## src/rtl/string_accel_driver_if.sv

```systemverilog
// Job, response and Avalon-MM signals between the string accelerator driver and its neighbours.
// master = driver side, slave = job source / response sink / accelerator side.
interface string_accel_driver_if;
   logic        cmd_valid;
   logic        cmd_ready;
   logic [2:0]  cmd_op;
   logic [2:0]  cmd_len;
   logic [31:0] cmd_a;
   logic [31:0] cmd_b;
   logic        rsp_valid;
   logic        rsp_ready;
   logic [31:0] rsp_data;
   logic        rsp_err;
   logic [2:0]  acc_address;
   logic        acc_chipselect;
   logic        acc_write;
   logic        acc_read;
   logic [31:0] acc_writedata;
   logic [31:0] acc_readdata;

   modport master (
      input  cmd_valid, cmd_op, cmd_len, cmd_a, cmd_b, rsp_ready, acc_readdata,
      output cmd_ready, rsp_valid, rsp_data, rsp_err,
      output acc_address, acc_chipselect, acc_write, acc_read, acc_writedata
   );

   modport slave (
      output cmd_valid, cmd_op, cmd_len, cmd_a, cmd_b, rsp_ready, acc_readdata,
      input  cmd_ready, rsp_valid, rsp_data, rsp_err,
      input  acc_address, acc_chipselect, acc_write, acc_read, acc_writedata
   );
endinterface

```

## src/rtl/string_accel_driver.sv

```systemverilog
// Command sequencer for the String HW Avalon accelerator: one job in, register traffic out, one result back.
// Define STRDRV_TIMEOUT_EN to give up after POLL_MAX unanswered polls and report rsp_err.
module string_accel_driver #(
   parameter int RD_LAT   = 1,
   parameter int POLL_GAP = 4,
   parameter int POLL_MAX = 64
) (
   input  logic                  clk,
   input  logic                  reset,
   string_accel_driver_if.master bus,
   output logic                  busy
);

   // INIT_WR is the cycle in which the post-reset control clear is visible on the bus.
   typedef enum logic [3:0] {
      INIT, INIT_WR, IDLE, WR_A, WR_B, WR_GO, POLL_RD, POLL_WT, POLL_IDLE,
      RES_RD, RES_WT, CLR, RSP
   } state_t;

   localparam logic [1:0] LAT_LAST = 2'(RD_LAT - 1);
   localparam logic [7:0] GAP_LAST = 8'(POLL_GAP - 1);

   state_t      state;
   state_t      stateNext;
   logic [1:0]  latCnt;
   logic [7:0]  gapCnt;
   logic [2:0]  jobOp;
   logic [2:0]  jobLen;
   logic [31:0] jobB;
   logic        acceptJob;
   logic        captureResult;
   logic        timeoutHit;
   logic        wrNext;
   logic        rdNext;
   logic [2:0]  addrNext;
   logic [31:0] dataNext;

`ifdef STRDRV_TIMEOUT_EN
   localparam int POLL_W = $clog2(POLL_MAX + 1);
   localparam logic [POLL_W-1:0] POLL_LIMIT = POLL_W'(POLL_MAX);
   logic [POLL_W-1:0] pollCnt;
`endif

   always_ff @(posedge clk or negedge reset) begin
      if (!reset) state <= INIT;
      else        state <= stateNext;
   end

   always_comb begin
      stateNext     = state;
      acceptJob     = 1'b0;
      captureResult = 1'b0;
      timeoutHit    = 1'b0;
      case (state)
         INIT:    stateNext = INIT_WR;
         INIT_WR: stateNext = IDLE;
         IDLE: begin
            if (bus.cmd_valid && bus.cmd_ready) begin
               acceptJob = 1'b1;
               stateNext = WR_A;
            end
         end
         WR_A:    stateNext = WR_B;
         WR_B:    stateNext = WR_GO;
         WR_GO:   stateNext = POLL_RD;
         POLL_RD: stateNext = POLL_WT;
         POLL_WT: begin
            if (latCnt == LAT_LAST) begin
               if (bus.acc_readdata[0]) begin
                  stateNext = RES_RD;
`ifdef STRDRV_TIMEOUT_EN
               end else if (pollCnt >= POLL_LIMIT) begin
                  timeoutHit = 1'b1;
                  stateNext  = CLR;
`endif
               end else if (POLL_GAP == 0) begin
                  stateNext = POLL_RD;
               end else begin
                  stateNext = POLL_IDLE;
               end
            end
         end
         POLL_IDLE: if (gapCnt == GAP_LAST) stateNext = POLL_RD;
         RES_RD:    stateNext = RES_WT;
         RES_WT: begin
            if (latCnt == LAT_LAST) begin
               captureResult = 1'b1;
               stateNext     = CLR;
            end
         end
         CLR:     stateNext = RSP;
         RSP:     if (bus.rsp_ready) stateNext = IDLE;
         default: stateNext = INIT;
      endcase
   end

   // Bus strobes are decided by the state being entered so they appear, registered, in that state.
   always_comb begin
      wrNext   = 1'b0;
      rdNext   = 1'b0;
      addrNext = 3'd0;
      dataNext = 32'd0;
      case (stateNext)
         INIT_WR: begin wrNext = 1'b1; addrNext = 3'd2; end
         WR_A:    begin wrNext = 1'b1; addrNext = 3'd0; dataNext = bus.cmd_a; end
         WR_B:    begin wrNext = 1'b1; addrNext = 3'd1; dataNext = jobB; end
         WR_GO:   begin wrNext = 1'b1; addrNext = 3'd2; dataNext = {24'd0, jobLen, jobOp, 2'b10}; end
         POLL_RD: begin rdNext = 1'b1; addrNext = 3'd2; end
         RES_RD:  begin rdNext = 1'b1; addrNext = 3'd3; end
         CLR:     begin wrNext = 1'b1; addrNext = 3'd2; dataNext = {24'd0, jobLen, jobOp, 2'b00}; end
         default: ;
      endcase
   end

   always_ff @(posedge clk or negedge reset) begin
      if (!reset) begin
         bus.acc_write      <= 1'b0;
         bus.acc_read       <= 1'b0;
         bus.acc_chipselect <= 1'b0;
         bus.acc_address    <= 3'd0;
         bus.acc_writedata  <= 32'd0;
         bus.cmd_ready      <= 1'b0;
         bus.rsp_valid      <= 1'b0;
         busy               <= 1'b0;
      end else begin
         bus.acc_write      <= wrNext;
         bus.acc_read       <= rdNext;
         bus.acc_chipselect <= wrNext | rdNext;
         bus.acc_address    <= addrNext;
         bus.acc_writedata  <= dataNext;
         bus.cmd_ready      <= (stateNext == IDLE);
         bus.rsp_valid      <= (stateNext == RSP);
         busy               <= (stateNext != IDLE);
      end
   end

   always_ff @(posedge clk or negedge reset) begin
      if (!reset) begin
         jobOp        <= 3'd0;
         jobLen       <= 3'd0;
         jobB         <= 32'd0;
         bus.rsp_data <= 32'd0;
      end else begin
         if (acceptJob) begin
            jobOp  <= bus.cmd_op;
            jobLen <= bus.cmd_len;
            jobB   <= bus.cmd_b;
         end
         if (captureResult) bus.rsp_data <= bus.acc_readdata;
         else if (timeoutHit) bus.rsp_data <= 32'd0;
      end
   end

   // Read-latency and poll-gap counters restart every time their wait state is entered.
   always_ff @(posedge clk or negedge reset) begin
      if (!reset) begin
         latCnt <= 2'd0;
         gapCnt <= 8'd0;
      end else begin
         latCnt <= (state == POLL_WT || state == RES_WT) ? latCnt + 2'd1 : 2'd0;
         gapCnt <= (state == POLL_IDLE) ? gapCnt + 8'd1 : 8'd0;
      end
   end

`ifdef STRDRV_TIMEOUT_EN
   always_ff @(posedge clk or negedge reset) begin
      if (!reset) begin
         pollCnt     <= '0;
         bus.rsp_err <= 1'b0;
      end else begin
         if (state == IDLE) pollCnt <= '0;
         else if (state == POLL_RD && pollCnt != POLL_LIMIT) pollCnt <= pollCnt + 1'b1;
         if (acceptJob) bus.rsp_err <= 1'b0;
         else if (timeoutHit) bus.rsp_err <= 1'b1;
      end
   end
`else
   assign bus.rsp_err = 1'b0;
`endif

endmodule

```

## src/flat_wrapper.sv

```systemverilog
// flat-port wrapper written by rule: the top's interface ports become plain ports
module string_accel_driver_flat 
#(
   parameter int RD_LAT   = 1,
   parameter int POLL_GAP = 4,
   parameter int POLL_MAX = 64
)
  (clk, reset, busy, bus_cmd_valid, bus_cmd_op, bus_cmd_len, bus_cmd_a, bus_cmd_b, bus_rsp_ready, bus_acc_readdata, bus_cmd_ready, bus_rsp_valid, bus_rsp_data, bus_rsp_err, bus_acc_address, bus_acc_chipselect, bus_acc_write, bus_acc_read, bus_acc_writedata);
  string_accel_driver_if bus_i ();
  input  logic clk;
  input  logic reset;
  output logic busy;
  input wire logic [$bits(bus_i.cmd_valid)-1:0] bus_cmd_valid;
  input wire logic [$bits(bus_i.cmd_op)-1:0] bus_cmd_op;
  input wire logic [$bits(bus_i.cmd_len)-1:0] bus_cmd_len;
  input wire logic [$bits(bus_i.cmd_a)-1:0] bus_cmd_a;
  input wire logic [$bits(bus_i.cmd_b)-1:0] bus_cmd_b;
  input wire logic [$bits(bus_i.rsp_ready)-1:0] bus_rsp_ready;
  input wire logic [$bits(bus_i.acc_readdata)-1:0] bus_acc_readdata;
  output wire logic [$bits(bus_i.cmd_ready)-1:0] bus_cmd_ready;
  output wire logic [$bits(bus_i.rsp_valid)-1:0] bus_rsp_valid;
  output wire logic [$bits(bus_i.rsp_data)-1:0] bus_rsp_data;
  output wire logic [$bits(bus_i.rsp_err)-1:0] bus_rsp_err;
  output wire logic [$bits(bus_i.acc_address)-1:0] bus_acc_address;
  output wire logic [$bits(bus_i.acc_chipselect)-1:0] bus_acc_chipselect;
  output wire logic [$bits(bus_i.acc_write)-1:0] bus_acc_write;
  output wire logic [$bits(bus_i.acc_read)-1:0] bus_acc_read;
  output wire logic [$bits(bus_i.acc_writedata)-1:0] bus_acc_writedata;
  assign bus_i.cmd_valid = bus_cmd_valid;
  assign bus_i.cmd_op = bus_cmd_op;
  assign bus_i.cmd_len = bus_cmd_len;
  assign bus_i.cmd_a = bus_cmd_a;
  assign bus_i.cmd_b = bus_cmd_b;
  assign bus_i.rsp_ready = bus_rsp_ready;
  assign bus_i.acc_readdata = bus_acc_readdata;
  assign bus_cmd_ready = bus_i.cmd_ready;
  assign bus_rsp_valid = bus_i.rsp_valid;
  assign bus_rsp_data = bus_i.rsp_data;
  assign bus_rsp_err = bus_i.rsp_err;
  assign bus_acc_address = bus_i.acc_address;
  assign bus_acc_chipselect = bus_i.acc_chipselect;
  assign bus_acc_write = bus_i.acc_write;
  assign bus_acc_read = bus_i.acc_read;
  assign bus_acc_writedata = bus_i.acc_writedata;
  string_accel_driver #(.RD_LAT(RD_LAT), .POLL_GAP(POLL_GAP), .POLL_MAX(POLL_MAX)) u_core (.clk(clk), .reset(reset), .bus(bus_i), .busy(busy));
endmodule
```

## config.mk

```make
export PLATFORM = ihp-sg13g2
export DESIGN_NAME = string_accel_driver_flat
export DESIGN_NICKNAME = d
export VERILOG_FILES = /design/src/rtl/string_accel_driver_if.sv /design/src/rtl/string_accel_driver.sv /design/src/flat_wrapper.sv
export SDC_FILE = /design/constraint.sdc
export NUM_CORES = 1
export LEC_CHECK = 0
export ABC_CLOCK_PERIOD_IN_PS = 1200
export BUFFER_PORTS_ARGS = -buffer_cell sg13g2_buf_2
export CORE_ASPECT_RATIO = 0.9
export CORE_UTILIZATION = 30
export DETAILED_ROUTE_END_ITERATION = 16
export GPL_ROUTABILITY_DRIVEN = 0
export HOLD_SLACK_MARGIN = 0.03
export REMOVE_ABC_BUFFERS = 1
export SLEW_MARGIN = 20
export SYNTH_ARGS = -nofsm -noshare
export SYNTH_HDL_FRONTEND = slang
export SYNTH_SLANG_ARGS = --single-unit
export TNS_END_PERCENT = 100
```

## constraint.sdc

```tcl
create_clock -name clk -period 1.2 [get_ports clk]
set_clock_uncertainty 0.05 [all_clocks]
set_input_delay 0.24 -clock clk [delete_from_list [all_inputs] [get_ports clk]]
set_output_delay 0.24 -clock clk [all_outputs]
set_load 0.1 [all_outputs]
```

## ihp-sg13g2_excerpts/config.mk

```make
# From ihp-sg13g2/config.mk (excerpt)
# A value set with ?= is a default, which the design's own settings replace.
export DONT_USE_CELLS += \
sg13g2_lgcp_1 \
sg13g2_sighold \
sg13g2_slgcp_1 \
sg13g2_dfrbp_2
export IO_PLACER_V ?= Metal2
export IO_PLACER_H ?= Metal3
export MIN_ROUTING_LAYER    ?= Metal2
export MAX_ROUTING_LAYER    ?= Metal5
```

## ihp-sg13g2_excerpts/tech.lef

```lef
# From ihp-sg13g2/lef/sg13g2_tech.lef (excerpt)
LAYER Metal2
  TYPE ROUTING ;
  DIRECTION VERTICAL ;
  PITCH 0.48 ;
  WIDTH 0.20 ;
END Metal2
LAYER Metal3
  TYPE ROUTING ;
  DIRECTION HORIZONTAL ;
  PITCH 0.42 ;
  WIDTH 0.20 ;
END Metal3
LAYER Metal4
  TYPE ROUTING ;
  DIRECTION VERTICAL ;
  PITCH 0.48 ;
  WIDTH 0.20 ;
END Metal4
LAYER Metal5
  TYPE ROUTING ;
  DIRECTION HORIZONTAL ;
  PITCH 0.42 ;
  WIDTH 0.20 ;
END Metal5
# From ihp-sg13g2/lef/sg13g2_stdcell.lef (excerpt)
SITE CoreSite
  CLASS CORE ;
  SIZE 0.48 BY 3.78 ;
END CoreSite
```

## ihp-sg13g2_excerpts/setRC.tcl

```tcl
# From ihp-sg13g2/setRC.tcl (excerpt)
# Resistance in kohm and capacitance in pF, per um of wire. Final timing uses extracted values instead.
set_layer_rc -layer Metal2 -resistance 2.53519E-03 -capacitance 1.69121E-04
set_layer_rc -layer Metal3 -resistance 1.54329E-03 -capacitance 1.82832E-04
set_layer_rc -layer Metal4 -resistance 6.31424E-04 -capacitance 1.66454E-04
set_layer_rc -layer Metal5 -resistance 6.84051E-04 -capacitance 8.57431E-05
set_wire_rc -signal -resistance 2.07259E-03 -capacitance 1.73072E-04
set_wire_rc -clock -resistance 2.48603E-03 -capacitance 1.44812E-04
```

## ihp-sg13g2_excerpts/cells.lib

```liberty
/* Parts of the Liberty data used for synthesis and timing (excerpt, values as in the source). It
   holds, for a selection of cell families, the type with the most total area after synthesis of the
   first run. It also covers part of the worst setup path after layout of the first run. Delay
   tables are given for some arcs of that path, cut to the rows and columns near its slews and
   loads. Of an arc's conditions, only those that set its delay on the path are kept. Further tables
   are examples, with their first few index points only. Everything else is left out. */
/* ihp-sg13g2/lib/sg13g2_stdcell_typ_1p20V_25C.lib */
library (sg13g2_stdcell_typ_1p20V_25C) {
  delay_model : table_lookup;
  capacitive_load_unit (1,pf);
  leakage_power_unit : "1pW";
  time_unit : "1ns";
  voltage_unit : "1V";
  nom_temperature : 25;
  nom_voltage : 1.2;
  operating_conditions (sg13g2_stdcell_typ_1p20V_25C) {
    process : 1;
    temperature : 25;
    voltage : 1.2;
  }
  lu_table_template (TIMING_DELAY_7x7ds1) {
    variable_1 : input_net_transition;
    variable_2 : total_output_net_capacitance;
  }
  power_lut_template (passive_POWER_7x1ds1) {
    variable_1 : input_transition_time;
  }
  cell (sg13g2_a21o_1) {
    area : 12.7008;
    pin (X) {
      direction : "output";
      function : "((A1*A2)+B1)";
      max_capacitance : 0.3;
      timing () {
        related_pin : "A1";
        timing_sense : positive_unate;
        timing_type : combinational;
        when : "!B1";
        cell_rise (TIMING_DELAY_7x7ds1) {
          index_1 ("0.0186, 0.0966, 0.174");
          index_2 ("0.001, 0.0234, 0.039");
          values ( \
            "0.0807687, 0.15146, 0.195473", \
            "0.116643, 0.187459, 0.231451", \
            "0.142067, 0.214006, 0.258032" \
          );
        }
      }
    }
    pin (A1) {
      direction : "input";
      capacitance : 0.00271758;
    }
    pin (A2) {
      direction : "input";
      capacitance : 0.00280734;
    }
    pin (B1) {
      direction : "input";
      capacitance : 0.00263163;
    }
  }
  cell (sg13g2_a221oi_1) {
    area : 14.5152;
    pin (Y) {
      direction : "output";
      function : "!((A1*A2)+(B1*B2)+C1)";
      max_capacitance : 0.3;
      timing () {
        related_pin : "B1";
        timing_sense : negative_unate;
        timing_type : combinational;
        when : "(A1 * !A2 * B2 * !C1)";
        cell_rise (TIMING_DELAY_7x7ds1) {
          index_1 ("0.0186, 0.0966, 0.174");
          index_2 ("0.001, 0.0234");
          values ( \
            "0.0954356, 0.296232", \
            "0.122105, 0.32595", \
            "0.141586, 0.351917" \
          );
        }
      }
    }
    pin (A1) {
      direction : "input";
      capacitance : 0.00296655;
    }
    pin (A2) {
      direction : "input";
      capacitance : 0.00300247;
    }
    pin (B1) {
      direction : "input";
      capacitance : 0.00292453;
    }
    pin (B2) {
      direction : "input";
      capacitance : 0.00302059;
    }
    pin (C1) {
      direction : "input";
      capacitance : 0.0028559;
    }
  }
  cell (sg13g2_a22oi_1) {
    area : 10.8486;
    cell_leakage_power : 138.865;
    pin (Y) {
      direction : "output";
      function : "!((A1*A2)+(B1*B2))";
      max_capacitance : 0.3;
      timing () {
        related_pin : "A2";
        timing_sense : negative_unate;
        timing_type : combinational;
        when : "(A1 * B1)";
        cell_fall (TIMING_DELAY_7x7ds1) {
          index_1 ("0.0966, 0.174");
          index_2 ("0.001, 0.0234");
          values ( \
            "0.0785711, 0.180684", \
            "0.0991092, 0.213344" \
          );
        }
      }
    }
    pin (A1) {
      direction : "input";
      capacitance : 0.00310361;
    }
    pin (A2) {
      direction : "input";
      capacitance : 0.00309569;
    }
    pin (B1) {
      direction : "input";
      capacitance : 0.00303787;
    }
    pin (B2) {
      direction : "input";
      capacitance : 0.00301539;
    }
  }
  cell (sg13g2_buf_2) {
    area : 9.072;
    pin (X) {
      direction : "output";
      function : "A";
      max_capacitance : 0.6;
      timing () {
        related_pin : "A";
        timing_sense : positive_unate;
        timing_type : combinational;
        cell_rise (TIMING_DELAY_7x7ds1) {
          index_1 ("0.0186, 0.0966, 0.174");
          index_2 ("0.001, 0.0468");
          values ( \
            "0.0560683, 0.126202", \
            "0.0935084, 0.164723", \
            "0.117733, 0.190429" \
          );
        }
      }
    }
    pin (A) {
      direction : "input";
      capacitance : 0.00261926;
    }
  }
  cell (sg13g2_dfrbpq_1) {
    area : 48.9888;
    cell_leakage_power : 510.516;
    pin (Q) {
      direction : "output";
      function : "IQ";
      max_capacitance : 0.3;
      timing () {
        related_pin : "CLK";
        timing_sense : non_unate;
        timing_type : rising_edge;
        cell_fall (TIMING_DELAY_7x7ds1) {
          index_1 ("0.0186, 0.0966, 0.174");
          index_2 ("0.001, 0.0234, 0.039");
          values ( \
            "0.154285, 0.209118, 0.243731", \
            "0.191894, 0.246853, 0.281603", \
            "0.217177, 0.272107, 0.306819" \
          );
        }
      }
    }
    pin (CLK) {
      direction : "input";
      capacitance : 0.00276968;
      internal_power () {
        rise_power (passive_POWER_7x1ds1) {
          index_1 ("0.0186, 0.0966, 0.174");
          values ( \
            "0.0110468, 0.0106605, 0.0106869" \
          );
        }
      }
    }
    pin (D) {
      direction : "input";
      capacitance : 0.00141962;
    }
    pin (RESET_B) {
      direction : "input";
      capacitance : 0.00508666;
    }
    ff (IQ,IQN) {
      clear : "RESET_B'";
      clocked_on : "CLK";
      next_state : "D";
    }
  }
  cell (sg13g2_mux2_1) {
    area : 18.144;
    cell_leakage_power : 246.339;
    pin (X) {
      direction : "output";
      function : "(!S*A0)+(S*A1)";
      max_capacitance : 0.3;
    }
    pin (A0) {
      direction : "input";
      capacitance : 0.00278055;
    }
    pin (A1) {
      direction : "input";
      capacitance : 0.00288461;
    }
    pin (S) {
      direction : "input";
      capacitance : 0.00505031;
    }
  }
  cell (sg13g2_nand2_1) {
    area : 7.2576;
    cell_leakage_power : 81.2456;
    pin (Y) {
      direction : "output";
      function : "!(A*B)";
      max_capacitance : 0.3;
    }
    pin (A) {
      direction : "input";
      capacitance : 0.00288593;
    }
    pin (B) {
      direction : "input";
      capacitance : 0.00297812;
    }
  }
  cell (sg13g2_nor4_2) {
    area : 21.7728;
    pin (Y) {
      direction : "output";
      function : "!(A+B+C+D)";
      max_capacitance : 0.6;
      timing () {
        related_pin : "D";
        timing_sense : negative_unate;
        timing_type : combinational;
        cell_rise (TIMING_DELAY_7x7ds1) {
          index_1 ("0.0186, 0.0966");
          index_2 ("0.001, 0.0468");
          values ( \
            "0.0622659, 0.339914", \
            "0.0865372, 0.365531" \
          );
        }
      }
    }
    pin (A) {
      direction : "input";
      capacitance : 0.00575888;
    }
    pin (B) {
      direction : "input";
      capacitance : 0.00571716;
    }
    pin (C) {
      direction : "input";
      capacitance : 0.00567206;
    }
    pin (D) {
      direction : "input";
      capacitance : 0.00553397;
    }
  }
  cell (sg13g2_or4_1) {
    area : 14.5152;
    pin (X) {
      direction : "output";
      function : "(A+B+C+D)";
      max_capacitance : 0.3;
      timing () {
        related_pin : "A";
        timing_sense : positive_unate;
        timing_type : combinational;
        cell_fall (TIMING_DELAY_7x7ds1) {
          index_1 ("0.0186, 0.0966, 0.174");
          index_2 ("0.001, 0.0234");
          values ( \
            "0.186325, 0.273292", \
            "0.21251, 0.299456", \
            "0.231399, 0.318971" \
          );
        }
      }
    }
    pin (A) {
      direction : "input";
      capacitance : 0.00258785;
    }
    pin (B) {
      direction : "input";
      capacitance : 0.00249715;
    }
    pin (C) {
      direction : "input";
      capacitance : 0.00246439;
    }
    pin (D) {
      direction : "input";
      capacitance : 0.00238229;
    }
  }
}
```

# Yosys cells after proc, flatten, opt, wreduce, memory -nomap -nowiden
# Index checks and enable logic that the tools add are counted.
dict set report word_totals {
  regBits 124
  in_bits 106
}
dict set report classes {
  addsub 2
  eq_ne 23
  mux 18
  bitwise 1
  reduce_logical 7
}
# op n
set ops {}
lappend ops {{32-bit case mux with 4 select lines} 1}
lappend ops {{4-bit case mux with 13 select lines} 1}
lappend ops {{4-bit == test (second input constant)} 8}
lappend ops {{32-bit 2-to-1 mux} 1}
lappend ops {{4-bit by 3-bit == test with 1-bit output (second input constant)} 7}
lappend ops {{4-bit 2-to-1 mux} 5}
lappend ops {{4-bit by 2-bit == test with 1-bit output (second input constant)} 4}
lappend ops {{8-bit by 1-bit adder with 8-bit output (second input constant)} 1}
lappend ops {{4-bit by 1-bit == test with 1-bit output (second input constant)} 2}
lappend ops {{8-bit by 2-bit == test with 1-bit output (second input constant)} 1}
lappend ops {{8-bit 2-to-1 mux} 1}
lappend ops {{1-bit 2-to-1 mux} 7}
lappend ops {{2-bit case mux with 3 select lines} 1}
lappend ops {{5-bit OR reduction} 1}
lappend ops {{4-bit zero test} 1}
lappend ops {{4-bit by 2-bit inequality test with 1-bit output (second input constant)} 1}
lappend ops {{4-bit OR reduction} 1}
lappend ops {{2-bit by 1-bit adder with 2-bit output (second input constant)} 1}
lappend ops {{2-bit zero test} 1}
lappend ops {{2-bit 2-to-1 mux} 1}
lappend ops {{2-bit OR reduction} 1}
lappend ops {{1-bit logical AND} 1}
lappend ops {{1-bit logical OR} 1}
lappend ops {{1-bit bitwise OR} 1}

# Depth between registers and ports, before layout
# Gate-level depths: netlist of the first run.
dict set report logic_depth {
  depth_word 7
  ltp_mapped 7
}

# Worst setup path before layout of the first run
# No wires, ideal clock.
dict set report synth_path {
  path_type {reg-to-reg}
  from {reg u_core.bus.cmd_ready (netlist name)}
  to {reg u_core.jobB[0]}
  arrival_ps 1113
  setup_slack_ps -84
  stages_incl_launch_ff 5
  n_path_buf 2
  synth_period_minus_slack_ps 1284
  cell_sequence {dfrbpq_1 > and4_1 > buf_2 > buf_2 > mux2_1}
}
dict set report synth_via {
  elab_chain_cells 3
}
# item line
set synth_rtl {}
lappend synth_rtl {{1-bit logical AND} string_accel_driver.sv:58} ;# if (bus.cmd_valid && bus.cmd_ready) begin
lappend synth_rtl {{1-bit 2-to-1 mux} string_accel_driver.sv:58}
lappend synth_rtl {{1-bit 2-to-1 mux} string_accel_driver.sv:54} ;# case (state)
lappend synth_rtl {{end signal: assignment} string_accel_driver.sv:147} ;# jobB <= bus.cmd_b;
lappend synth_rtl {{end: declaration} string_accel_driver.sv:29} ;# logic [31:0] jobB;
# Every way passes these cells.
# A chain may end at the register's enable or synchronous reset.

# Worst setup path in the final report of the first run
dict set report layout_path {
  from {reg u_core.gapCnt[3]}
  to {reg u_core.bus.acc_address[1] (netlist name)}
}
dict set report layout_via {
  elab_chain_cells 6
}
# item line
set layout_rtl {}
lappend layout_rtl {{start: declaration} string_accel_driver.sv:26} ;# logic [7:0] gapCnt;
lappend layout_rtl {{start signal: assignment} string_accel_driver.sv:161} ;# gapCnt <= (state == POLL_IDLE) ? gapCnt + 8'd1 : 8'd0;
lappend layout_rtl {{8-bit by 2-bit == test with 1-bit output *} string_accel_driver.sv:83} ;# POLL_IDLE: if (gapCnt == GAP_LAST) stateNext = POLL_RD;
lappend layout_rtl {{4-bit 2-to-1 mux *} string_accel_driver.sv:83}
lappend layout_rtl {{4-bit case mux with 13 select lines *} string_accel_driver.sv:54}
lappend layout_rtl {{4-bit by 1-bit == test with 1-bit output, or another cell as far along} string_accel_driver.sv:103} ;# case (stateNext)
lappend layout_rtl {{4-bit OR reduction (no source line)} -}
lappend layout_rtl {{2-bit case mux with 3 select lines *} string_accel_driver.sv:103}
lappend layout_rtl {{named net u_core.addrNext[1]} string_accel_driver.sv:35} ;# logic [2:0] addrNext;
# The timed path passes the listed nets; every way through them passes the cells marked *.

# Cells and area after synthesis of the first run, for the excerpt's cell types
# lib_cell n area_um2
set synth_cells_by_type {}
lappend synth_cells_by_type {dfrbpq_1 124 6074.6}
lappend synth_cells_by_type {mux2_1 70 1270.1}
lappend synth_cells_by_type {a22oi_1 34 368.9}
lappend synth_cells_by_type {nand2_1 30 217.7}
lappend synth_cells_by_type {a21o_1 6 76.2}
lappend synth_cells_by_type {buf_2 7 63.5}
lappend synth_cells_by_type {a221oi_1 2 29.0}
lappend synth_cells_by_type {nor4_2 1 21.8}
lappend synth_cells_by_type {or4_1 1 14.5}
lappend synth_cells_by_type {{other types (22)} 103 885.4}
lappend synth_cells_by_type {{all cells} 378 9021.7}

# Cell delays on the worst setup path of the routed design of the first run
# Loads are pin plus wire capacitance. Wire resistance can move a delay away from a plain table lookup.
dict set report layout_path_start {
  path_type {reg-to-reg}
  launch_clock_arrival_ns 0.3586
}
# lib_cell arc edges input_wire_delay_ns in_slew_ns output_load_pF arc_delay_ns
set layout_path_arcs {}
lappend layout_path_arcs {dfrbpq_1 CLK->Q rise->fall 0.0000 0.0222 0.0071 0.1708}
lappend layout_path_arcs {or4_1 A->X fall->fall 0.0001 0.0308 0.0060 0.2099}
lappend layout_path_arcs {nor4_2 D->Y fall->rise 0.0000 0.0500 0.0090 0.1207}
lappend layout_path_arcs {a22oi_1 A2->Y rise->fall 0.0001 0.1361 0.0140 0.1520}
lappend layout_path_arcs {a221oi_1 B1->Y fall->rise 0.0001 0.1117 0.0063 0.1747}
lappend layout_path_arcs {buf_2 A->X rise->rise 0.0001 0.1467 0.0182 0.1362}
lappend layout_path_arcs {a21o_1 A1->X rise->rise 0.0001 0.0510 0.0041 0.1055}
dict set report layout_path_end {
  arrival_ns 1.4288
  required_ns 1.3912
  setup_slack_ns -0.0376
}

==> impl_results.md, run 1 <==
* DRT iter0 DRCs at 202
* # setup viols final at 4
* #FFs+latches synth at between 100 and 150
* Area Growth Syn to Fin at 60.2%
* Drt pass-1 iters at 5
* WL Metal2 at 13.4 mm
* Yosys top cell by area: dfrbpq_1
* Fin crit period at between 1000 and 1500 ps
* GR Overflow Total at 0
* CP Class: reg -> reg
* Overall Power at 19500 uW
* Drt drc at 0
* Largest cells by area after synthesis: dfrbpq_1 67%, mux2_1 14%, a22oi_1 4.1%
* Vias at 4144
* Post-Route Setup TNS at -109 ps
* Worst Slack Setup Final at -37.6 ps
* Unique masters post-synth at 31
* Fmax achieved at 0.808 GHz
* Initial core utilization at a little under a third
* Max Cap Viol at 0
* Tcrit/Tclk final at 103%
* Share of layout cells above drive strength 1 at 36.5%
* Die area at 43500 um^2
* Mean Syn Cell Area at 23.9 um^2
* CTS tree: built
* Post-Syn Instances at between 300 and 400
* Top Layer Used: Metal4
* Inserted Clock Buffers at 49
* Slew @ Worst Pin at 232 ps
* Final ANT Viol Nets at 0
* Antenna violations before repair at 0
* Die boundary width at 218 um
* Vias/cell at 5.42
* Critical path buffers and inverters at 1
* Drt wl/cell at slightly below 30 um
* NumNets Final at 868
* Status: finished with violations
* Port bufs at 177
* Skew-Pair Late Insertion Delay at 360 ps
* Max-fanout violation count at 1
* Vias in the first global route at 4420
* Final Hold Viols at 0
* Worst Path Required at 1390 ps
* Dominant synthesized flop cell: dfrbpq_1
* First-pass GRT wire length at 33.1 mm
* Tapcell Cnt at 0
* RSZ-0062 raised after global routing: true
* YS warnings at 1
* CP delay by family, top: compound AO/OA/AOI/OAI gates
* Die height at 200 um
* Site row count at 43
* Metal3 WL at 8.69 mm
* CP max stage cell: or4_1
* Clk pin slew, worst setup/hold paths at 20 ps
* H-tree Lvls at 5
* Clock Tree Buf Depth at 3
* Violated checks: max-fanout violations, negative setup slack
* DP Wirelength at 15.4 mm
* LEAKAGE at 1.10 uW
* CTS root buf: buf_8
* WP depth at 6
* # diodes at 0
* Metal4 WL at about 400 um
* Crit path largest cell delay at 210 ps
* CTS Sinks at 124
* Slew margin rel. at 90.8%
* Hold path depth at 4
* Startpoint types: flip-flop
* Worst path arrival time at 1430 ps
* Cell Chain, Critical Path: or4_1 > nor4_2 > a22oi_1 > a221oi_1 > buf_2 > a21o_1
* Fill cell count at approximately 1600
* Part of the Yosys area used for sequential elements at between 60% and 70%
* Worst-case reg-to-reg path depth at 6
* IO Count at 180
* HP Class: in -> reg
* Final slew viol count at 0
* Largest net degree at the start of global routing at 17
* Cell area after synthesis at about 9000 um^2
* Pwr dens at 1350 nW/um^2
* CP endpoint kind: flip-flop
* Total wire length at between 20 and 25 mm
* Post-synth top area share at 67.3%
* Crit-path max FO at 5
* Core Region at 29600 um^2
* GRT Overall Usage at 6.83%
* Peak supply drop at 12.8 mV
==> synth_stat cells, types with 2 or more instances <==
| library cell | count |
|---|---|
| buf_8 | 2 |
| nand3_1 | 5 |
| nor3_1 | 4 |
| buf_2 | 7 |
| nand3b_1 | 2 |
| nand2_1 | 30 |
| inv_1 | 29 |
| and2_1 | 4 |
| dfrbpq_1 | 124 |
| or2_1 | 3 |
| buf_1 | 11 |
| a22oi_1 | 34 |
| xnor2_1 | 4 |
| mux2_1 | 70 |
| nand2b_1 | 2 |
| o21ai_1 | 4 |
| nor2_1 | 17 |
| a221oi_1 | 2 |
| a21o_1 | 6 |
| nor2b_1 | 2 |
| xor2_1 | 5 |
| and4_1 | 2 |
==> layout by cell type, fill, tap and decap left out, types with 6 or more instances in the layout <==
cell type / synthesis / layout
nand2_1: 30 / 29
nor2_1: 17 / 16
buf_8: 2 / 43
mux2_1: 70 / 70
inv_1: 29 / 33
buf_16: 0 / 16
a22oi_1: 34 / 34
buf_1: 11 / 34
dlygate4sd3_1: 0 / 102
a21o_1: 6 / 6
buf_4: 0 / 7
buf_2: 7 / 199
dfrbpq_1: 124 / 122
==> worst reg2reg max path, stage by stage, from the launching register on <==
cell      delay (ps)
dfrbpq_1         170
or4_1            210
nor4_2           120
a22oi_1          150
a221oi_1         170
buf_2            140
a21o_1           110
==> cell type report <==
class,instances,area [um^2],area share (%)
inverters,30,165,1.14
flip-flops and latches,124,6080,42.1
repair buffers,352,4060,28.1
clock buffers,49,1500,10.4
multi-input cells,203,2610,18.1
clock inverters,4,21.8,0.151
tie cells,2,14.5,0.100
==> registers in the layout (all words and copies together) (netlist names) <==
name                       cells
u_core.bus.acc_address         2
u_core.bus.acc_chipselect      1
u_core.bus.acc_read            1
u_core.bus.acc_write           1
u_core.bus.acc_writedata      32
u_core.bus.cmd_ready           1
u_core.bus.rsp_data           32
u_core.bus.rsp_valid           1
u_core.busy                    1
u_core.gapCnt                  8
u_core.jobB                   32
u_core.jobLen                  3
u_core.jobOp                   3
u_core.latCnt                  2
u_core.state                   4
==> metrics by stage <==
stage	hold slack, ps	cells	area [um^2]	util, %	setup WS [ps]
2_1_floorplan	210	359	8840	-	-960
3_3_place_gp	223	596	11100	37.3	-58.4
3_5_place_dp	229	596	11100	37.3	-101
4_1_cts	30.5	755	14300	48.2	-33.0
5_1_grt	111	764	14500	48.7	-125
6_report	103	764	14500	48.7	-37.6
==> report_power, final <==
part	internal, uW	switching [uW]	total (uW)
clock network	3950	1570	5520
logic	1870	3970	5840
registers	7650	487	8130
total	13500	6020	19500
==> per-layer routing <==
| metal | up-vias | global-route usage, % |
|---|---|---|
| Metal1 | 2176 | - |
| Metal2 | 1915 | 18.9 |
| Metal3 | 53 | 9.48 |
| Metal4 | 0 | 0.114 |
| Metal5 | - | 0 |
==> final timing paths <==
path / startpoint / to / slack, ps
max: u_core.gapCnt[3]$_DFF_PN0_ / u_core.bus.acc_address[1]$_DFF_PN0_ / -40
min: bus_rsp_ready / u_core.bus.rsp_valid$_DFF_PN0_ / 100
max reg2reg: u_core.gapCnt[3]$_DFF_PN0_ / u_core.bus.acc_address[1]$_DFF_PN0_ / -40
min reg2reg: u_core.jobOp[1]$_DFFE_PN0P_ / u_core.bus.acc_writedata[3]$_DFF_PN0_ / 230
max in group asynchronous: reset / u_core.jobB[11]$_DFFE_PN0P_ / 570
min in group asynchronous: reset / u_core.bus.acc_writedata[22]$_DFF_PN0_ / 200
==> what timing repair did <==
| action | in CTS | in global routing |
|---|---|---|
| pin swaps | 4 | 4 |
| hold endpoints to repair | 101 | 1 |
| endpoints found under the setup margin | 70 | 84 |
| setup buffers | 5 | 9 |
| resized for setup | 7 | 15 |
| hold buffers | 101 | 1 |
==> cells by family (layout without fill, tap and decap cells) <==
| kind of cell | count (synthesis) | after routing | share of synthesized area, % |
|---|---|---|---|
| other cells | 1 | 2 | 0.0804 |
| compound gates | 47 | 47 | 5.82 |
| xor+xnor | 9 | 9 | 1.45 |
| flops | 124 | 124 | 67.3 |
| buf+inv | 50 | 435 | 3.94 |
| simple gates | 77 | 77 | 7.30 |
| mux | 70 | 70 | 14.1 |
Note: power is estimated with default switching activity, not from simulation.
==> inputs of run 2 (changes only) <==
TNS_END_PERCENT = 10   (was 100)
==> run 2 against run 1 <==
  * The flow still finishes with violations (max-fanout violations, negative setup slack)
  * Critical path depth fell by 1
  * Maximum frequency shrank 0.65%
  * Global-route usage is essentially flat
  * First-iteration DRC count shrank 3.5%
  * Combinational power hardly changed
  * Wire length down 0.49%
  * Non-clock buffer count is 9 lower
  * Sequential power about the same
  * Worst hold slack worse by 3.9 ps
  * Register-to-register slack hardly changed
  * Cell count shrank 1.2%
  * Worst setup slack worse by 8.2 ps
  * Critical path type unchanged
  * Critical endpoint unchanged
  * Largest cell class unchanged
==> impl_results.md, run 2 (synthesized netlist as in run 1, its figures left out) <==
* Die boundary width at 218 um (unchanged)
* Die height at 200 um (unchanged)
* # diodes at 0 (unchanged)
* CP endpoint kind: flip-flop
* Fmax achieved at 0.803 GHz (-0.65%)
* Vias in the first global route at 4412 (-0.18%)
* Site row count at 43 (unchanged)
* Biggest regs: u_core.bus.acc_writedata (32), u_core.bus.rsp_data (32), u_core.jobB (32)
* IO Count at 180 (unchanged)
* Worst path arrival time at 1440 ps (about the same)
* Slew margin rel. at 90.8% (about the same)
* Tapcell Cnt at 0 (unchanged)
* Final slew viol count at 0 (unchanged)
* Clk pin slew, worst setup/hold paths at 20 ps (about the same)
* H-tree Lvls at 5 (unchanged)
* Final Hold Viols at 0 (unchanged)
* Skew-Pair Late Insertion Delay at 360 ps (about the same)
* GRT Overall Usage at 6.81% (-0.011 points)
* Vias at 4090 (-1.3%)
* GR Overflow Total at 0 (unchanged)
* Fill cell count at 1611 (+0.50%)
* DRT iter0 DRCs at 195 (-3.5%)
* Startpoint types: flip-flop
* Share of layout cells above drive strength 1 at 37.2% (+0.70 points)
* Port bufs at 177 (unchanged)
* CTS root buf: buf_8
* Status: finished with violations
* Core Region at 29600 um^2 (unchanged)
* Post-place setup slack at -101 ps (unchanged)
* Post-Route Setup TNS at -118 ps (-9.73 ps)
* Initial core utilization at 30.4% (unchanged)
* Die area at 43500 um^2 (unchanged)
* Commonest cells after routing, fill and taps aside: 197 x buf_2, 122 x dfrbpq_1, 102 x dlygate4sd3_1
* Largest net degree at the start of global routing at 17 (unchanged)
* Overall Power at 19500 uW (-0.21%)
* Inserted Clock Buffers at 49 (unchanged)
* Max Cap Viol at 0 (unchanged)
* Worst Slack Setup Final at -45.8 ps (-8.15 ps)
* RSZ-0062 raised after global routing: true
* Max-fanout violation count at 1 (unchanged)
* Register area at 6080 um^2 (unchanged)
* LEAKAGE at 1.10 uW (+0.11%)
* Most common cell after layout, fill and taps aside: buf_2
* Slew @ Worst Pin at 230 ps (-1.13 ps)
* Area Growth Syn to Fin at 59.7%
* Drt wl/cell at 29.7 um (+0.69%)
* Tcrit/Tclk final at 104% (+0.68 points)
* Drt drc at 0 (unchanged)
* Hold slack at 99.4 ps (-3.89 ps)
* Final ANT Viol Nets at 0 (unchanged)
* # setup viols final at 4 (unchanged)
* Violated checks: max-fanout violations, negative setup slack
* HP Class: in -> reg
* Worst Path Required at 1390 ps (about the same)
* CTS tree: built
* Antenna violations before repair at 0 (unchanged)
* Crit-path max FO at 6 (+1)
* Total wire length at 22.4 mm (-0.49%)
* Fin crit period at 1250 ps (+8.15 ps)
* Area occupied by multi-input gates at 2620 um^2 (+0.14%)
* First-pass GRT wire length at 33.0 mm (-0.26%)
* CP Class: reg -> reg
* Clock Tree Buf Depth at 3 (unchanged)
* NumNets Final at 859 (-1.0%)
* Vias/cell at 5.42 (-0.13%)
* CTS Sinks at 124 (unchanged)
* Peak supply drop at 12.8 mV (about the same)
* Pwr dens at 1350 nW/um^2 (about the same)
* Drt pass-1 iters at 5 (unchanged)
* DP Wirelength at 15.4 mm (unchanged)
==> run 2: area by class of cell <==
cell class | instances | share of cell area (%)
clock inverters | 4 | 0.151
inverters | 30 | 1.15
flip-flops and latches | 124 | 42.2
clock buffers | 49 | 10.4
multi-input cells | 203 | 18.2
tie cells | 2 | 0.101
repair buffers | 343 | 27.8
==> run 2: per-stage QoR <==
stage / std cells / cell area [um^2] / utilization, %
floorplan: 359 / 8840 / -
global placement: 596 / 11100 / 37.3
detailed placement: 596 / 11100 / 37.3
CTS: 750 / 14300 / 48.1
global route: 755 / 14400 / 48.6
finish: 755 / 14400 / 48.6
==> run 2: worst paths after layout <==
kind	startpoint	endpoint	slack, ps	cells past startpoint
min in group asynchronous	reset	u_core.bus.acc_writedata[22]$_DFF_PN0_	200	2
max in group asynchronous	reset	u_core.jobB[11]$_DFFE_PN0P_	570	3
min reg2reg	u_core.jobOp[1]$_DFFE_PN0P_	u_core.bus.acc_writedata[3]$_DFF_PN0_	230	2
min	bus_rsp_ready	u_core.bus.rsp_valid$_DFF_PN0_	100	4
max reg2reg	u_core.state[3]$_DFF_PN0_	u_core.bus.acc_address[1]$_DFF_PN0_	-50	5
max	u_core.state[3]$_DFF_PN0_	u_core.bus.acc_address[1]$_DFF_PN0_	-50	5
==> run 2: critical path: stages, from the launching register on <==
cell and delay [ps]:
dfrbpq_1 230, nor2b_2 200, and2_1 120, a22oi_1 110, a221oi_1 250, a21o_1 170
==> run 2: report_power, final <==
part           switching (uW)  internal, uW
registers                 480          7650
logic                    3960          1850
clock network            1560          3950
==> run 2: routing by layer <==
metal,wire length (um),vias up,global-route usage (%)
Metal5,0,-,0
Metal4,380,0,0.114
Metal3,8620,44,9.50
Metal2,13400,1890,18.8
Metal1,-,2156,-
==> run 2: what timing repair did <==
action,in CTS,in global routing
gates resized for setup,4,22
setup endpoints to repair,70,81
gates cloned,0,0
setup buffers,0,4
hold buffers,101,1
endpoints found under the hold margin,101,1
pin swaps,1,5
==> inputs of run 3 (changes only) <==
SETUP_SLACK_MARGIN = 0.1   (was unset)
==> run 3 against run 2 <==
  * The run still ends with max-fanout violations, negative setup slack unresolved
  * Sequential cell count unchanged
  * Worst hold slack lost 2.7 ps
  * Register-to-register slack about the same
  * Combinational power up 11%
==> impl_results.md, run 3 (synthesized netlist as in run 1, its figures left out) <==
* Status: finished with violations
* Violated checks: max-fanout violations, negative setup slack
* DRT iter0 DRCs at 201 (+3.1%)
* Skew-Pair Late Insertion Delay at 360 ps (about the same)
* Tapcell Cnt at 0 (unchanged)
* Fmax achieved at 0.799 GHz (-0.47%)
* # setup viols final at 4 (unchanged)
* CP endpoint kind: flip-flop
* Overall Power at 20200 uW (+3.6%)
* Share of layout cells above drive strength 1 at 39.0% (+1.8 points)
* Area occupied by multi-input gates at 2660 um^2 (+1.5%)
* Biggest regs: u_core.bus.acc_writedata (32), u_core.bus.rsp_data (32), u_core.jobB (32)
* Critical Path Source: u_core.gapCnt[3]$_DFF_PN0_
* Metal3 WL at 8.78 mm (+1.8%)
* Total wire length at 23.1 mm (+3.3%)
* Most common cell after layout, fill and taps aside: buf_2
* Hold slack at 96.7 ps (-2.67 ps)
* Drt drc at 0 (unchanged)
* Antenna violations before repair at 0 (unchanged)
* Combinational power share at 31.9% (+2.0 points)
* LEAKAGE at 1.08 uW (-2.0%)
* Area Growth Syn to Fin at 69.4%
* RSZ-0062 raised after global routing: true
* First-pass GRT wire length at 33.6 mm (+1.6%)
* Final ANT Viol Nets at 0 (unchanged)
* Fill cell count at 1534 (-4.8%)
* Die boundary width at 218 um (unchanged)
* Inserted Clock Buffers at 49 (unchanged)
* Register area at 6080 um^2 (about the same)
* Post-Route Setup TNS at -154 ps (-36.0 ps)
* Startpoint types: flip-flop
* Site row count at 43 (unchanged)
* Fin crit period at 1250 ps (+5.87 ps)
* Worst path arrival time at 1440 ps (about the same)
* Worst r2r src: u_core.gapCnt[3]$_DFF_PN0_
* Power share of the sequential group at 40.6% (-1.2 points)
* Largest net degree at the start of global routing at 17 (unchanged)
* WL Metal2 at 13.9 mm (+3.5%)
* CTS tree: built
* Pwr dens at 1320 nW/um^2 (-2.3%)
* DP Wirelength at 15.4 mm (unchanged)
* Clock Tree Buf Depth at 3 (unchanged)
* Worst Path Required at 1390 ps (about the same)
* Metal4 WL at 496 um (+31%)
* IO Count at 180 (unchanged)
* H-tree Lvls at 5 (unchanged)
* Post-Layout Cell Count at 767 (+1.6%)
* Worst Slack Setup Final at -51.6 ps (-5.87 ps)
* Commonest cells after routing, fill and taps aside: 142 x buf_2, 120 x dfrbpq_1, 102 x dlygate4sd3_1
* Drt wl/cell at 30.2 um (+1.7%)
* Final Hold Viols at 0 (unchanged)
* GR Overflow Total at 0 (unchanged)
* Clock share of power at 27.5% (-0.9 points)
* Max-fanout violation count at 1 (unchanged)
* Die area at 43500 um^2 (unchanged)
* Clk pin slew, worst setup/hold paths at 20 ps (about the same)
* Cell-internal power at 14000 uW (+4.0%)
* Post-layout util at 51.5% (+2.9 points)
* NetSw at 6170 uW (+2.6%)
* Tcrit/Tclk final at 104% (+0.49 points)
* Vias/cell at 5.50 (+1.5%)
* Initial core utilization at 30.4% (unchanged)
* CTS root buf: buf_8
* Drt pass-1 iters at 4 (-1)
* Peak supply drop at 60.7 mV (+380%)
* GRT Overall Usage at 6.89% (+0.076 points)
* Slew margin rel. at 90.7% (-0.093 points)
* Die height at 200 um (unchanged)
* HP Class: in -> reg
* Placed insts at 596 (unchanged)
* Max Cap Viol at 0 (unchanged)
* Vias in the first global route at 4465 (+1.2%)
* CTS Sinks at 124 (unchanged)
* # diodes at 0 (unchanged)
* Slew @ Worst Pin at 233 ps (+2.33 ps)
* NumNets Final at 871 (+1.4%)
* Port bufs at 177 (unchanged)
* Crit-path max FO at 5 (-1)
* CP Class: reg -> reg
* Core Region at 29600 um^2 (unchanged)
* Final slew viol count at 0 (unchanged)
* Beginning of the worst hold path: bus_rsp_ready
* Vias at 4219 (+3.2%)
* Sw frac at 30.6% (-0.30 points)
[run 3: cell types whose count changed in the layout (fill, tap and decap cells not counted), sizes merged]
cell	change
buf	+12
[run 3: cell type report]
cell class	count	area share, %
Sequential cell	124	39.8
Inverter	30	1.08
Multi-Input combinational cell	203	17.4
Clock buffer	49	9.84
Tie cell	2	0.0950
Clock inverter	4	0.142
Timing Repair Buffer	355	31.7
[run 3: worst max-delay path, stage by stage (launching register included)]
cell and delay [ps]:
dfrbpq_1 170, or4_1 210, nor4_2 130, a22oi_1 160, a221oi_1 180, buf_2 140, a21o_1 110
[run 3: path summary, 6_finish.rpt]
path / endpoint / slack, ps / cells after the start
min in group asynchronous: u_core.bus.acc_writedata[22]$_DFF_PN0_ / 200 / 2
worst min-delay path: u_core.bus.rsp_valid$_DFF_PN0_ / 100 / 4
worst max register to register: u_core.bus.acc_address[1]$_DFF_PN0_ / -50 / 6
worst min register to register: u_core.bus.acc_writedata[3]$_DFF_PN0_ / 230 / 2
worst max-delay path: u_core.bus.acc_address[1]$_DFF_PN0_ / -50 / 6
max in group asynchronous: u_core.jobB[11]$_DFFE_PN0P_ / 570 / 3
[run 3: stage by stage]
step	setup WS, ps	area [um^2]
floorplan	-960	8840
CTS	-33.0	14600
finish	-51.6	15300
detailed placement	-101	11100
global placement	-58.4	11100
global route	-125	15300
[run 3: what timing repair did]
item | in CTS | in global routing
setup buffers | 11 | 5
endpoints found under the setup margin | 106 | 146
endpoints found under the hold margin | 101 | 1
gates resized for setup | 41 | 83
pin swaps | 7 | 17
hold buffers | 101 | 1
[run 3: power by group through the flow]
stage | logic, uW | clock network, uW | registers, uW
after floorplan | 1390 | 0 | 10800
after global routing | 6710 | 5820 | 8290
after CTS | 5940 | 5590 | 8140
after global placement | 5410 | 0 | 8110
final | 6430 | 5540 | 8190
after detailed placement | 5470 | 0 | 8150
[run 3: layer usage]
metal   track usage [%]  vias up  share of wire (%)
Metal3             9.53       71                 38
Metal1                -     2183                  -
Metal2             19.2     1965                 60
Metal5                0        -                  0
Metal4                0        0                2.1
